<file path="src/rtl/nmea_rmc_parser.sv">
`default_nettype none
// ============================================================================
// Module      : nmea_rmc_parser
// Description : Byte-serial NMEA-0183 $GPRMC parser. Locates RMC sentences
//               in the GPS byte stream and verifies their XOR checksum. On a
//               good sentence it publishes UTC hh:mm:ss and the fix status.
// Ports       : clk, rst            - clock, synchronous active-high reset
//               gps_valid_in        - gps_data_in carries a byte this cycle
//               gps_data_in[7:0]    - ASCII byte from the GPS UART
//               utc_hour/min/sec    - last committed UTC time
//               fix_valid           - last committed status (1='A', 0='V')
//               time_strobe         - 1-cycle pulse when the outputs update
//               sentence_err        - 1-cycle pulse on a rejected sentence
// Revision    : 1.0 - initial release
// ============================================================================
module nmea_rmc_parser #(
    parameter int MAX_LEN     = 82,
    parameter bit CHECK_CKSUM = 1'b1
) (
    input  logic       clk,
    input  logic       rst,
    input  logic       gps_valid_in,
    input  logic [7:0] gps_data_in,
    output logic [4:0] utc_hour,
    output logic [5:0] utc_min,
    output logic [5:0] utc_sec,
    output logic       fix_valid,
    output logic       time_strobe,
    output logic       sentence_err
);
    localparam int c_len_w = $clog2(MAX_LEN + 2);
    localparam logic [c_len_w-1:0] c_max_len = c_len_w'(MAX_LEN);

    localparam logic [3:0] c_st_idle   = 4'd0;
    localparam logic [3:0] c_st_hdr    = 4'd1;
    localparam logic [3:0] c_st_time   = 4'd2;
    localparam logic [3:0] c_st_tfrac  = 4'd3;
    localparam logic [3:0] c_st_stat   = 4'd4;
    localparam logic [3:0] c_st_scomma = 4'd5;
    localparam logic [3:0] c_st_skip   = 4'd6;
    localparam logic [3:0] c_st_ck1    = 4'd7;
    localparam logic [3:0] c_st_ck2    = 4'd8;

    logic [3:0]         r_state, w_state_next;
    logic [2:0]         r_idx;
    logic [c_len_w-1:0] r_len;
    logic [7:0]         r_cksum;
    logic [23:0]        r_time_sh;   // hh mm ss as six BCD digits, oldest in MSBs
    logic               r_stat_sh;
    logic [3:0]         r_ck_hi;
    logic [4:0]         r_hour;
    logic [5:0]         r_min, r_sec;
    logic               r_fix, r_strobe, r_err;

    logic               w_dollar, w_is_digit, w_is_hex, w_overlen, w_ck_ok, w_range_bad;
    logic [3:0]         w_hex_val;
    logic [7:0]         w_hdr_char;
    logic [c_len_w-1:0] w_len_inc;
    logic [6:0]         w_hh, w_mm, w_ss;
    logic               w_restart, w_err, w_commit, w_xor_en;

    // Two BCD digits to binary: tens*10 built as tens*8 + tens*2.
    function automatic logic [6:0] dec2(input logic [3:0] tens, input logic [3:0] ones);
        return {tens, 3'b000} + {2'b00, tens, 1'b0} + {3'b000, ones};
    endfunction

    assign w_dollar   = (gps_data_in == 8'h24);
    assign w_is_digit = (gps_data_in >= 8'h30) && (gps_data_in <= 8'h39);
    assign w_is_hex   = w_is_digit
                      || ((gps_data_in >= 8'h41) && (gps_data_in <= 8'h46))
                      || ((gps_data_in >= 8'h61) && (gps_data_in <= 8'h66));
    // 'A'..'F' and 'a'..'f' both have low nibble 1..6, so +9 gives 10..15.
    assign w_hex_val  = w_is_digit ? gps_data_in[3:0] : gps_data_in[3:0] + 4'd9;
    assign w_len_inc  = r_len + c_len_w'(1);
    assign w_overlen  = (w_len_inc > c_max_len);
    assign w_hh       = dec2(r_time_sh[23:20], r_time_sh[19:16]);
    assign w_mm       = dec2(r_time_sh[15:12], r_time_sh[11:8]);
    assign w_ss       = dec2(r_time_sh[7:4],   r_time_sh[3:0]);
    assign w_range_bad = (w_hh > 7'd23) || (w_mm > 7'd59) || (w_ss > 7'd59);
    assign w_ck_ok    = !CHECK_CKSUM || ({r_ck_hi, w_hex_val} == r_cksum);

    always_comb begin
        case (r_idx)
            3'd0:    w_hdr_char = "G";
            3'd1:    w_hdr_char = "P";
            3'd2:    w_hdr_char = "R";
            3'd3:    w_hdr_char = "M";
            3'd4:    w_hdr_char = "C";
            default: w_hdr_char = ",";
        endcase
    end

    // State register
    always_ff @(posedge clk) begin
        if (rst) r_state <= c_st_idle;
        else     r_state <= w_state_next;
    end

    // Next-state logic
    always_comb begin
        w_state_next = r_state;
        if (gps_valid_in) begin
            if (w_dollar) begin
                w_state_next = c_st_hdr;
            end else if (w_err || w_commit) begin
                w_state_next = c_st_idle;
            end else begin
                case (r_state)
                    c_st_hdr: begin
                        if (gps_data_in != w_hdr_char) w_state_next = c_st_idle;
                        else if (r_idx == 3'd5)        w_state_next = c_st_time;
                    end
                    c_st_time: begin
                        if (r_idx == 3'd6)
                            w_state_next = (gps_data_in == ",") ? c_st_stat : c_st_tfrac;
                    end
                    c_st_tfrac:  if (gps_data_in == ",") w_state_next = c_st_stat;
                    c_st_stat:   w_state_next = c_st_scomma;
                    c_st_scomma: w_state_next = c_st_skip;
                    c_st_skip:   if (gps_data_in == "*") w_state_next = c_st_ck1;
                    c_st_ck1:    w_state_next = c_st_ck2;
                    default:     w_state_next = r_state;
                endcase
            end
        end
    end

    // Per-byte actions and sentence verdicts
    always_comb begin
        w_restart = 1'b0;
        w_err     = 1'b0;
        w_commit  = 1'b0;
        w_xor_en  = 1'b0;
        if (gps_valid_in) begin
            if (w_dollar) begin
                w_restart = 1'b1;
            end else if (r_state != c_st_idle) begin
                w_xor_en = (r_state == c_st_hdr) || (r_state == c_st_time)
                        || (r_state == c_st_tfrac) || (r_state == c_st_stat)
                        || (r_state == c_st_scomma)
                        || ((r_state == c_st_skip) && (gps_data_in != "*"));
                if (w_overlen) begin
                    w_err = 1'b1;
                end else begin
                    case (r_state)
                        c_st_time: begin
                            if (r_idx < 3'd6) w_err = !w_is_digit;
                            else              w_err = (gps_data_in != ",") && (gps_data_in != ".");
                        end
                        c_st_stat:   w_err = (gps_data_in != "A") && (gps_data_in != "V");
                        c_st_scomma: w_err = (gps_data_in != ",");
                        c_st_ck1:    w_err = !w_is_hex;
                        c_st_ck2: begin
                            if (!w_is_hex || !w_ck_ok || w_range_bad) w_err    = 1'b1;
                            else                                      w_commit = 1'b1;
                        end
                        default: w_err = 1'b0;
                    endcase
                end
            end
        end
    end

    // Datapath: length, checksum, shadow fields and published outputs
    always_ff @(posedge clk) begin
        if (rst) begin
            r_idx     <= 3'd0;
            r_len     <= '0;
            r_cksum   <= 8'd0;
            r_time_sh <= 24'd0;
            r_stat_sh <= 1'b0;
            r_ck_hi   <= 4'd0;
            r_hour    <= 5'd0;
            r_min     <= 6'd0;
            r_sec     <= 6'd0;
            r_fix     <= 1'b0;
            r_strobe  <= 1'b0;
            r_err     <= 1'b0;
        end else begin
            r_strobe <= w_commit;
            r_err    <= w_err;
            if (w_restart) begin
                r_len   <= c_len_w'(1);
                r_cksum <= 8'd0;
                r_idx   <= 3'd0;
            end else if (gps_valid_in && (r_state != c_st_idle)) begin
                r_len <= w_len_inc;
                if (w_xor_en) r_cksum <= r_cksum ^ gps_data_in;
                case (r_state)
                    c_st_hdr: r_idx <= (r_idx == 3'd5) ? 3'd0 : r_idx + 3'd1;
                    c_st_time: begin
                        if (r_idx < 3'd6) begin
                            r_time_sh <= {r_time_sh[19:0], gps_data_in[3:0]};
                            r_idx     <= r_idx + 3'd1;
                        end
                    end
                    c_st_stat: r_stat_sh <= (gps_data_in == "A");
                    c_st_ck1:  r_ck_hi   <= w_hex_val;
                    default:   r_idx     <= r_idx;
                endcase
            end
            if (w_commit) begin
                r_hour <= w_hh[4:0];
                r_min  <= w_mm[5:0];
                r_sec  <= w_ss[5:0];
                r_fix  <= r_stat_sh;
            end
        end
    end

    assign utc_hour     = r_hour;
    assign utc_min      = r_min;
    assign utc_sec      = r_sec;
    assign fix_valid    = r_fix;
    assign time_strobe  = r_strobe;
    assign sentence_err = r_err;

endmodule
`default_nettype wire

</file>
<file path="config.mk">
export PLATFORM = asap7
export DESIGN_NAME = nmea_rmc_parser
export DESIGN_NICKNAME = d
export VERILOG_FILES = /design/src/rtl/nmea_rmc_parser.sv
export SDC_FILE = /design/constraint.sdc
export NUM_CORES = 1
export LEC_CHECK = 0
export BUFFER_PORTS_ARGS = -buffer_cell BUFx3_ASAP7_75t_R
export CAP_MARGIN = 20
export CORE_UTILIZATION = 30
export CORNER = TC
export CTS_CLUSTER_SIZE = 10
export DETAILED_ROUTE_END_ITERATION = 10
export SYNTH_ARGS = -nofsm -noshare
export SYNTH_HDL_FRONTEND = slang
export SYNTH_SLANG_ARGS = --single-unit
</file>
<file path="constraint.sdc">
# times in ps, capacitances in fF
create_clock -name clk -period 970 [get_ports clk]
set_input_delay 145.5 -clock clk [delete_from_list [all_inputs] [get_ports clk]]
set_output_delay 145.5 -clock clk [all_outputs]
set_load 2 [all_outputs]
</file>
# ---- Yosys cells after proc, flatten, opt, wreduce, memory -nomap -nowiden
# Index checks and enable logic that the tools add are counted.
dict set report word_totals {
  latch_bits 0
  inputBits 11
  n_memories 0
  mem_bits_ro 0
  ram_bits 0
  regBits 71
  out_inout_bits 20
}
dict set report classes {
  bitwise_logic 2
  shifts 0
  mul 0
  n_reduce_logical 34
  n_eq_ne 30
  magnitude_cmp 11
  add_sub_neg 9
  mux 34
  div_mod_pow 0
}
# op count
set op_table {}
lappend op_table {{7-bit case mux with 5 select lines} 1}
lappend op_table {{4-bit two-way mux} 8}
lappend op_table {{4-bit case mux with 7 select lines} 1}
lappend op_table {{8-bit by 6-bit equality test with 1-bit output, second input constant} 3}
lappend op_table {{8-bit by 6-bit inequality test with 1-bit output, second input constant} 3}
lappend op_table {{7-bit by 4-bit adder with 7-bit output} 3}
lappend op_table {{7-bit by 5-bit adder with 7-bit output} 3}
lappend op_table {{1-bit two-way mux} 19}
lappend op_table {{4-bit by 3-bit equality test with 1-bit output, second input constant} 4}
lappend op_table {{8-bit by 7-bit >= comparator with 1-bit output, second input constant} 2}
lappend op_table {{8-bit by 7-bit less-or-equal comparator with 1-bit output, second input constant} 2}
lappend op_table {{8-bit by 7-bit inequality test with 1-bit output, second input constant} 2}
lappend op_table {{7-bit by 6-bit greater-than comparator with 1-bit output, second input constant} 2}
lappend op_table {{1-bit logical OR} 12}
lappend op_table {{4-bit inequality test, second input constant} 3}
lappend op_table {{3-bit equality test, second input constant} 3}
lappend op_table {{3-bit two-way mux} 3}
lappend op_table {{3-bit AND reduction} 3}
lappend op_table {{9-bit nonzero test} 1}
lappend op_table {{4-bit by 2-bit equality test with 1-bit output, second input constant} 2}
lappend op_table {{8-bit by 7-bit equality test with 1-bit output, second input constant} 1}
lappend op_table {{8-bit equality test} 1}
lappend op_table {{8-bit by 6-bit >= comparator with 1-bit output, second input constant} 1}
lappend op_table {{8-bit by 6-bit less-or-equal comparator with 1-bit output, second input constant} 1}
lappend op_table {{other kinds (26)} 36}

# ---- Longest topological paths before layout
# Gate-level depths: netlist of the first run.
dict set report depth {
  ltp_word 16
  mapped_depth 15
}

# ---- Worst setup path before layout of the first run
# No wires, ideal clock.
dict set report synth_timing {
  path_kind {register to register}
  startpoint {reg r_time_sh[4]}
  endpoint {reg r_state[3]}
  synth_period_minus_slack_ps 515.6
  path_stages_with_launch 13
  n_path_buf 0
  slack_ps 454.4
  arrival_ps 495.6
  required_time_ps 950.0
  cell_sequence {DFFHQNx1 > FAx1 > AND2x2 > FAx1 > XOR2x2 > XNOR2x2 > OAI22x1 > OR4x1 > OR5x1 > AOI22x1 > AND3x1 > AND5x1 > AO21x1}
}
dict set report synth_via {
  elab_chain_len 14
}
# element line
set synth_rtl {}
lappend synth_rtl {{start, declared} 48} ;# logic [23:0] r_time_sh;
lappend synth_rtl {{start signal, assigned} 193} ;# r_time_sh <= {r_time_sh[19:0], gps_data_in[3:0]};
lappend synth_rtl {{7-bit by 5-bit adder with 7-bit output *} 64} ;# return {tens, 3'b000} + {2'b00, tens, 1'b0} + {3'b000, ones};
lappend synth_rtl {{7-bit by 4-bit adder with 7-bit output *} 64}
lappend synth_rtl {{7-bit by 6-bit greater-than comparator with 1-bit output *} 79} ;# assign w_range_bad = (w_hh > 7'd23) || (w_mm > 7'd59) || (w_ss > 7'd59);
lappend synth_rtl {{1-bit logical OR *} 79}
lappend synth_rtl {{1-bit logical OR *} 154} ;# if (!w_is_hex || !w_ck_ok || w_range_bad) w_err = 1'b1;
lappend synth_rtl {{1-bit two-way mux} 154}
lappend synth_rtl {{1-bit case mux with 5 select lines / 1-bit two-way mux (equally long branches)} 145} ;# case (r_state)
lappend synth_rtl {{1-bit two-way mux} 142} ;# if (w_overlen) begin
lappend synth_rtl {{1-bit two-way mux} 137} ;# end else if (r_state != c_st_idle) begin
lappend synth_rtl {{1-bit two-way mux} 135} ;# if (w_dollar) begin
lappend synth_rtl {{1-bit two-way mux} 134} ;# if (gps_valid_in) begin
lappend synth_rtl {{1-bit logical OR *} 105} ;# end else if (w_err || w_commit) begin
lappend synth_rtl {{5-bit by 4-bit inequality test with 1-bit output (no line), or another cell as far along} n/a}
lappend synth_rtl {{6-bit AND reduction (no line) / 4-bit two-way mux (equally long branches)} n/a}
lappend synth_rtl {{end signal, assigned} 95} ;# if (rst) r_state <= c_st_idle;
lappend synth_rtl {{end signal, assigned} 96} ;# else r_state <= w_state_next;
lappend synth_rtl {{end, declared} 44} ;# logic [3:0] r_state, w_state_next;
# Mark *: on every way between the ends. The rest lies on a longest branch, timed or not.
# A chain may end at the register's enable or synchronous reset.

# ---- Worst setup path in the final report of the first run
dict set report layout_timing {
  startpoint {reg r_time_sh[14]}
  endpoint {reg r_state[3]}
}
dict set report layout_via {
  elab_chain_len 15
}
# element line
set layout_rtl {}
lappend layout_rtl {{7-bit by 5-bit adder with 7-bit output *} 64}
lappend layout_rtl {{7-bit by 4-bit adder with 7-bit output *} 64}
lappend layout_rtl {{7-bit by 6-bit greater-than comparator with 1-bit output *} 79}
lappend layout_rtl {{1-bit logical OR * (2 in a row)} 79}
lappend layout_rtl {{1-bit logical OR *} 154}
lappend layout_rtl {{1-bit two-way mux} 154}
lappend layout_rtl {{1-bit case mux with 5 select lines / 1-bit two-way mux (equally long branches)} 145}
lappend layout_rtl {{1-bit two-way mux} 142}
lappend layout_rtl {{1-bit two-way mux} 137}
lappend layout_rtl {{1-bit two-way mux} 135}
lappend layout_rtl {{1-bit two-way mux} 134}
lappend layout_rtl {{1-bit logical OR *} 105}
lappend layout_rtl {{5-bit by 4-bit inequality test with 1-bit output (no line), or another cell as far along} n/a}
lappend layout_rtl {{6-bit AND reduction (no line) / 4-bit two-way mux (equally long branches)} n/a}
# Marks and branches as above.

==> results of run 1 <==
[tightest hold or removal path, delay by kind of cell, from the launching register on]
kind | cells | cell delay (ps)
DFF | 1 | 59
and+or+nand+nor | 1 | 17
AOI/OAI and AO/OA | 1 | 10
[kinds of logic (layout without fill, tap and decap cells)]
logic type	after synthesis	in the layout
AO/OA/AOI/OAI	129	129
XOR/XNOR	29	29
adder cells (fa/ha/maj)	11	11
buffers and inverters	103	119
flip-flops	71	71
AND/OR/NAND/NOR	174	174
[synth_stat cells, types with 4 or more instances]
cell type / count / share of area [%]
OR2x2: 5 / 0.69
BUFx2: 27 / 3.1
DFFHQNx1: 71 / 32
AO32x1: 4 / 0.73
OAI21x1: 4 / 0.73
XNOR2x2: 9 / 2.3
AND2x2: 19 / 2.6
FAx1: 9 / 2.9
AND3x1: 29 / 4.0
XOR2x2: 20 / 5.0
AO21x1: 22 / 3.0
OR3x1: 16 / 2.2
OR4x1: 14 / 2.2
NAND2x1: 52 / 7.1
AND4x1: 5 / 0.80
NOR2x1: 20 / 2.7
INVx1: 71 / 4.9
OA21x2: 19 / 3.0
OA211x2: 52 / 9.5
OR5x1: 7 / 1.3
AOI21x1: 16 / 2.9
[flip-flops by register name, summed over array words and instances (netlist names)]
register and count:
fix_valid 1, r_ck_hi 4, r_cksum 8, r_idx 3
r_len 7, r_stat_sh 1, r_state 4, r_time_sh 24
sentence_err 1, time_strobe 1, utc_hour 5, utc_min 6
utc_sec 6
[power groups by stage]
stage | Combinational [mW] | Clock, mW | Sequential [mW]
final | 0.0471 | 0.0618 | 0.0984
after CTS | 0.0471 | 0.0628 | 0.0984
after floorplan | 0.0460 | 0 | 0.0988
after global placement | 0.0466 | 0 | 0.102
after global routing | 0.0494 | 0.0657 | 0.0987
after detailed placement | 0.0470 | 0 | 0.102
[per-layer routing]
metal | share of wire (%) | track usage (%) | routed length (um)
M2 | 44 | 13.4 | 533
M3 | 47 | 10.1 | 578
M4 | 7.1 | 1.89 | 87
M5 | 2.0 | 1.31 | 25
M6 | 0 | 0 | 0
M7 | 0 | 0 | 0
[per-stage QoR]
step	hold slack [ps]	area, um^2
after global routing	68.7	69.3
after detailed placement	66.1	67.2
after CTS	66.5	69.3
after global placement	65.4	67.2
after floorplan	58.8	63.8
final	68.5	69.3
[layout make-up]
cell class | instances | area, um^2 | share of cell area, %
multi-input combinational | 343 | 37.5 | 54.1
inverter | 71 | 3.11 | 4.48
clock buffer | 10 | 1.12 | 1.62
timing repair buffer | 32 | 2.80 | 4.04
sequential | 71 | 20.7 | 29.9
clock inverter | 6 | 1.02 | 1.47
tap | 106 | 3.09 | 4.46
[final timing paths]
kind	end	depth (start not counted)
hold / removal	r_len[6]	2
setup reg to reg	r_state[3]	12
hold reg to reg	r_len[6]	2
setup / recovery	r_state[3]	12
==> impl_metrics.env, run 1 <==
export IMPL_ant_nets=0
export IMPL_relSlewSlack_pct=63.1
export IMPL_die_h_um=16.6
export IMPL_cp_num_buf_inv=0
export IMPL_routed_via_density=7.04
export IMPL_crit_slowest_cell="DFFHQNx1"
export IMPL_synth_comb_area_leader="simple AND/OR/NAND/NOR gates"
export IMPL_yosysUniqueCellTypes=35
export IMPL_ys_ff_latch=71
export IMPL_ir_drop_uv=740
export IMPL_synth_yosys_warnings=1
export IMPL_tritoncts="built"
export IMPL_critPathLaunchType="register"
export IMPL_port_buffers=30
export IMPL_synth_flop_cell="DFFHQNx1"
export IMPL_first_pass_iters=4
export IMPL_crit_path_end_kind="register"
export IMPL_clock_skew_ps=4.69
export IMPL_rows=53
export IMPL_postCtsSetupRepairBufs=0
export IMPL_slew_violations=0
export IMPL_period_share_pct=56.8
export IMPL_num_vias=4500
export IMPL_coreArea_um2=208
export IMPL_fin_crit_ps=551
export IMPL_setup_viol=0
export IMPL_clock_sinks=71
export IMPL_synthArstFlopShare_pct=0
export IMPL_clock_fmax_mhz=1820
export IMPL_final_core_util_pct=33.3
export IMPL_fin_total_pwr_mw=0.207
export IMPL_placed_cells=623
export IMPL_swShare_pct=32.7
export IMPL_synthAdderAreaFrac_pct=3.29
export IMPL_ff2ff_setup_slack_ps=419
export IMPL_synth_xor_area_share_pct=7.29
export IMPL_hp_start="r_len[6]"
export IMPL_antenna_diode_count=0
export IMPL_syn_nets=537
export IMPL_startpoint="r_time_sh[14]"
export IMPL_intPower_mw=0.139
export IMPL_detail_route_wl_per_cell_um=1.92
export IMPL_cts_hold_buf=0
export IMPL_grt_overflow_total=0
export IMPL_cts_buffers=9
export IMPL_syn_avg_cell_area_um2=0.123
export IMPL_synth_cells=517
export IMPL_layout_setup_ws_ps=419
export IMPL_initial_core_util_pct=30.7
export IMPL_p_switching_mw=0.0678
export IMPL_clkTransAtPathRegs_ps=27
export IMPL_crit_type="reg2reg"
export IMPL_final_nets=548
export IMPL_routed_wirelength_um=1230
export IMPL_p_per_area_mw_per_mm2=2990
export IMPL_critPathMaxFanout=6
export IMPL_cts_resized=0
export IMPL_drc=0
export IMPL_max_cap_violations=0
export IMPL_grt_pass1_wl_um=2000
export IMPL_ios=31
export IMPL_fill_cells=940
export IMPL_clock_power_share_pct=29.8
export IMPL_max_stage_delay_ps=82
export IMPL_fin_tns_setup_ps=0
export IMPL_dp_slack_ps=414
export IMPL_dp_hpwl_um=883
export IMPL_power_frac_seq_pct=47.5
export IMPL_cts_htree_levels=3
export IMPL_critPathTopFamily="simple AND/OR/NAND/NOR gates"
export IMPL_clock_latency_ps=66
export IMPL_layout_common_cells="INVx1 (71), DFFHQNx1 (71), OA211x2 (52), NAND2x1 (52), BUFx3 (32)"
export IMPL_p_comb_share_pct=22.7
export IMPL_cts_buffer_depth=2
export IMPL_die_w_um=16.6
export IMPL_gp_congestion=0.572
export IMPL_status="complete, no violations"
export IMPL_cts_root_buf="BUFx4"
export IMPL_track_usage_pct=5.46
export IMPL_synthToLayoutAreaGrowth_pct=8.64
export IMPL_r2r_start="r_time_sh[14]"
export IMPL_cp_arrival_ps=604
export IMPL_ys_seq_area_share_pct=32.5
export IMPL_hold_viol_final=0
export IMPL_layout_cells_non_filler=639
export IMPL_crit_path_frequent_cell="FAx1"
export IMPL_synth_compound_area_share_pct=22.9
export IMPL_synth_simple_area_share_pct=25.2
export IMPL_grt_pass1_vias=4071
export IMPL_worst_pin_slew_ps=118
export IMPL_crit_chain="FAx1 > AND2x2 > FAx1 > XOR2x2 > XNOR2x2 > OAI22x1 > OR4x1 > OR5x1 > AOI22x1 > AND3x1 > AND5x1 > AO21x1"
export IMPL_drive_gt1_share_pct=33.2
export IMPL_worstPathRequired_ps=1024
export IMPL_synth_area_um2=63.8
export IMPL_holdCritPathClass="reg2reg"
export IMPL_drt_iter0_drc=155
export IMPL_grt_start_max_net_pins=53
export IMPL_dieArea_um2=275
export IMPL_leakage_nw=67.3
export IMPL_rsz0062_at_grt="no"
No activity file was read; power rests on OpenSTA's default activity.
==> inputs of run 2 (changes only) <==
==> constraint.sdc (replaced) <==
# times in ps, capacitances in fF
create_clock -name clk -period 466 [get_ports clk]
set_input_delay 69.9 -clock clk [delete_from_list [all_inputs] [get_ports clk]]
set_output_delay 69.9 -clock clk [all_outputs]
set_load 2 [all_outputs]
==> run 2 against run 1 <==
Net effect:
- the run now ends with setup timing unresolved
- clock skew is 0.28 ps lower
- first-iteration DRC count down 3.2%
- worst setup slack worse by 450 ps
- count of clock-buffer cells in the layout grew 1
- register-to-register slack lost 450 ps
- global-route usage increased by 0.18 points
- power grew 110%
- cell count is 7.7% higher
- final area increased by 6.4%
- combinational power increased by 120%
- worst hold slack worse by 47 ps
==> impl_metrics.env, run 2 (same netlist as run 1, synthesis figures left out) <==
export IMPL_status="complete, but fails checks"
export IMPL_violations="setup timing"
export IMPL_ir_drop_uv=1860
export IMPL_die_h_um=16.6
export IMPL_max_cap_violations=0
export IMPL_slew_violations=0
export IMPL_clock_sinks=71
export IMPL_worstPathRequired_ps=519
export IMPL_finalHoldWorstSlack_ps=21.3
export IMPL_crit_chain="FAx1 > AND2x2 > FAx1 > XOR2x2 > XNOR2x2 > OAI22x1 > OR4x1 > OR5x1 > AOI22x1 > AND3x1 > AND5x1 > AO21x1"
export IMPL_layout_cells_non_filler=688
export IMPL_cts_hold_buf=0
export IMPL_cts_buffers=9
export IMPL_hold_viol_final=0
export IMPL_routed_wirelength_um=1230
export IMPL_routed_via_density=6.68
export IMPL_p_switching_mw=0.137
export IMPL_hold_depth=2
export IMPL_clock_power_share_pct=31.1
export IMPL_fill_cells=991
export IMPL_crit_path_frequent_cell="FAx1"
export IMPL_critPathMaxFanout=4
export IMPL_r2r_cells=12
export IMPL_cp_arrival_ps=553
export IMPL_max_stage_delay_ps=76
export IMPL_initial_core_util_pct=30.7
export IMPL_first_pass_iters=3
export IMPL_swShare_pct=30.8
export IMPL_track_usage_pct=5.64
export IMPL_cts_htree_levels=3
export IMPL_tritoncts="built"
export IMPL_final_core_util_pct=35.5
export IMPL_critPathLaunchType="register"
export IMPL_setup_viol=21
export IMPL_multi_input_area_um2=37.5
export IMPL_period_share_pct=107
export IMPL_antenna_diode_count=0
export IMPL_cts_buffer_depth=2
export IMPL_drive_gt1_share_pct=39.9
export IMPL_p_comb_share_pct=22.9
export IMPL_detail_route_wl_per_cell_um=1.79
export IMPL_leakage_nw=78.3
export IMPL_fin_crit_ps=500
export IMPL_drc=0
export IMPL_grt_start_max_net_pins=52
export IMPL_die_w_um=16.6
export IMPL_rsz0062_at_grt="yes"
export IMPL_cts_root_buf="BUFx4"
export IMPL_clock_fmax_mhz=2000
export IMPL_port_buffers=30
export IMPL_largestRegisters="r_time_sh (24), r_cksum (8), r_len (7)"
export IMPL_dp_hpwl_um=904
export IMPL_crit_path_end_kind="register"
export IMPL_num_vias=4593
export IMPL_layout_setup_ws_ps=-34.1
export IMPL_crit_type="reg2reg"
export IMPL_clkTransAtPathRegs_ps=25
export IMPL_startpoint="r_time_sh[12]"
export IMPL_grt_overflow_total=0
export IMPL_holdCritPathClass="in2reg"
export IMPL_largest_register_ffs=24
export IMPL_gp_congestion=0.568
export IMPL_synthToLayoutAreaGrowth_pct=15.6
export IMPL_regMostFlops="r_time_sh"
export IMPL_crit_slowest_cell="DFFHQNx2"
export IMPL_final_common_cell="BUFx3"
export IMPL_clock_latency_ps=66
export IMPL_grt_pass1_vias=4337
export IMPL_drt_iter0_drc=150
export IMPL_layout_common_cells="BUFx3 (76), INVx1 (70), DFFHQNx1 (67)"
export IMPL_hp_start="rst"
export IMPL_clock_skew_ps=4.40
export IMPL_ios=31
export IMPL_ant_nets=0
export IMPL_grt_pass1_wl_um=2060
export IMPL_coreArea_um2=208
export IMPL_relSlewSlack_pct=63.5
export IMPL_regArea_um2=20.8
export IMPL_worst_pin_slew_ps=117
export IMPL_dieArea_um2=275
export IMPL_final_nets=597
export IMPL_p_per_area_mw_per_mm2=6030
export IMPL_intPower_mw=0.308
export IMPL_placed_cells=666
export IMPL_power_frac_seq_pct=46.1
export IMPL_rows=53
export IMPL_r2r_start="r_time_sh[12]"
-- run 2: changes by cell type in the layout (fill, tap and decap cells not counted), sizes merged --
cell	delta
CKINVDC	-2
BUF	+50
INV	+1
-- run 2: through the flow --
| stage | setup TNS (ps) | area, um^2 | power (mW) | setup slack [ps] |
|---|---|---|---|---|
| 2_1_floorplan | -453 | 64.0 | 0.301 | -45.0 |
| 3_3_place_gp | -411 | 71.2 | 0.313 | -33.9 |
| 3_5_place_dp | -577 | 71.2 | 0.314 | -41.4 |
| 4_1_cts | -415 | 73.7 | 0.446 | -30.6 |
| 5_1_grt | -755 | 73.7 | 0.458 | -48.7 |
| 6_report | -370 | 73.7 | 0.445 | -34.1 |
-- run 2: layout make-up --
| type | count | area share (%) |
|---|---|---|
| Clock buffer | 11 | 2.00 |
| Clock inverter | 5 | 0.613 |
| Inverter | 71 | 4.23 |
| Multi-Input combinational cell | 343 | 50.9 |
| Sequential cell | 71 | 28.2 |
| Tap cell | 106 | 4.19 |
| Timing Repair Buffer | 81 | 9.91 |
-- run 2: layer usage --
| metal | vias up | global-route usage, % | wire length (um) |
|---|---|---|---|
| M1 | 1877 | - | - |
| M2 | 2497 | 13.1 | 519 |
| M3 | 200 | 11.0 | 603 |
| M4 | 19 | 2.18 | 86 |
| M5 | 0 | 1.21 | 23 |
| M6 | 0 | 0 | 0 |
| M7 | - | 0 | 0 |
-- run 2: power by group through the flow --
stage                     combinational, mW  clock, mW  sequential, mW
final                                 0.102      0.138           0.205
after global placement                0.100          0           0.213
after detailed placement              0.101          0           0.213
after CTS                             0.102      0.140           0.205
after floorplan                      0.0957          0           0.206
after global routing                  0.107      0.145           0.206
-- run 2: timing repair --
| action | CTS | global route |
|---|---|---|
| setup endpoints to repair | 22 | 23 |
| resized for setup | 3 | 0 |
| setup buffers | 4 | 0 |
| pin swaps | 9 | 2 |
| gates cloned | 2 | 0 |
-- run 2: worst paths after layout --
kind                 endpoint  slack (ps)
setup / recovery   r_state[3]         -34
hold / removal    time_strobe          21
setup reg to reg   r_state[3]         -34
hold reg to reg     r_stat_sh          69
-- run 2: worst max-delay path, delay by kind of cell, from the launching register on --
kind                     cells  cell delay [ps]
flip-flops                   1               76
AND/OR/NAND/NOR              5              199
XOR/XNOR                     2               65
AO/OA/AOI/OAI                3               51
adder cells (fa/ha/maj)      2               95
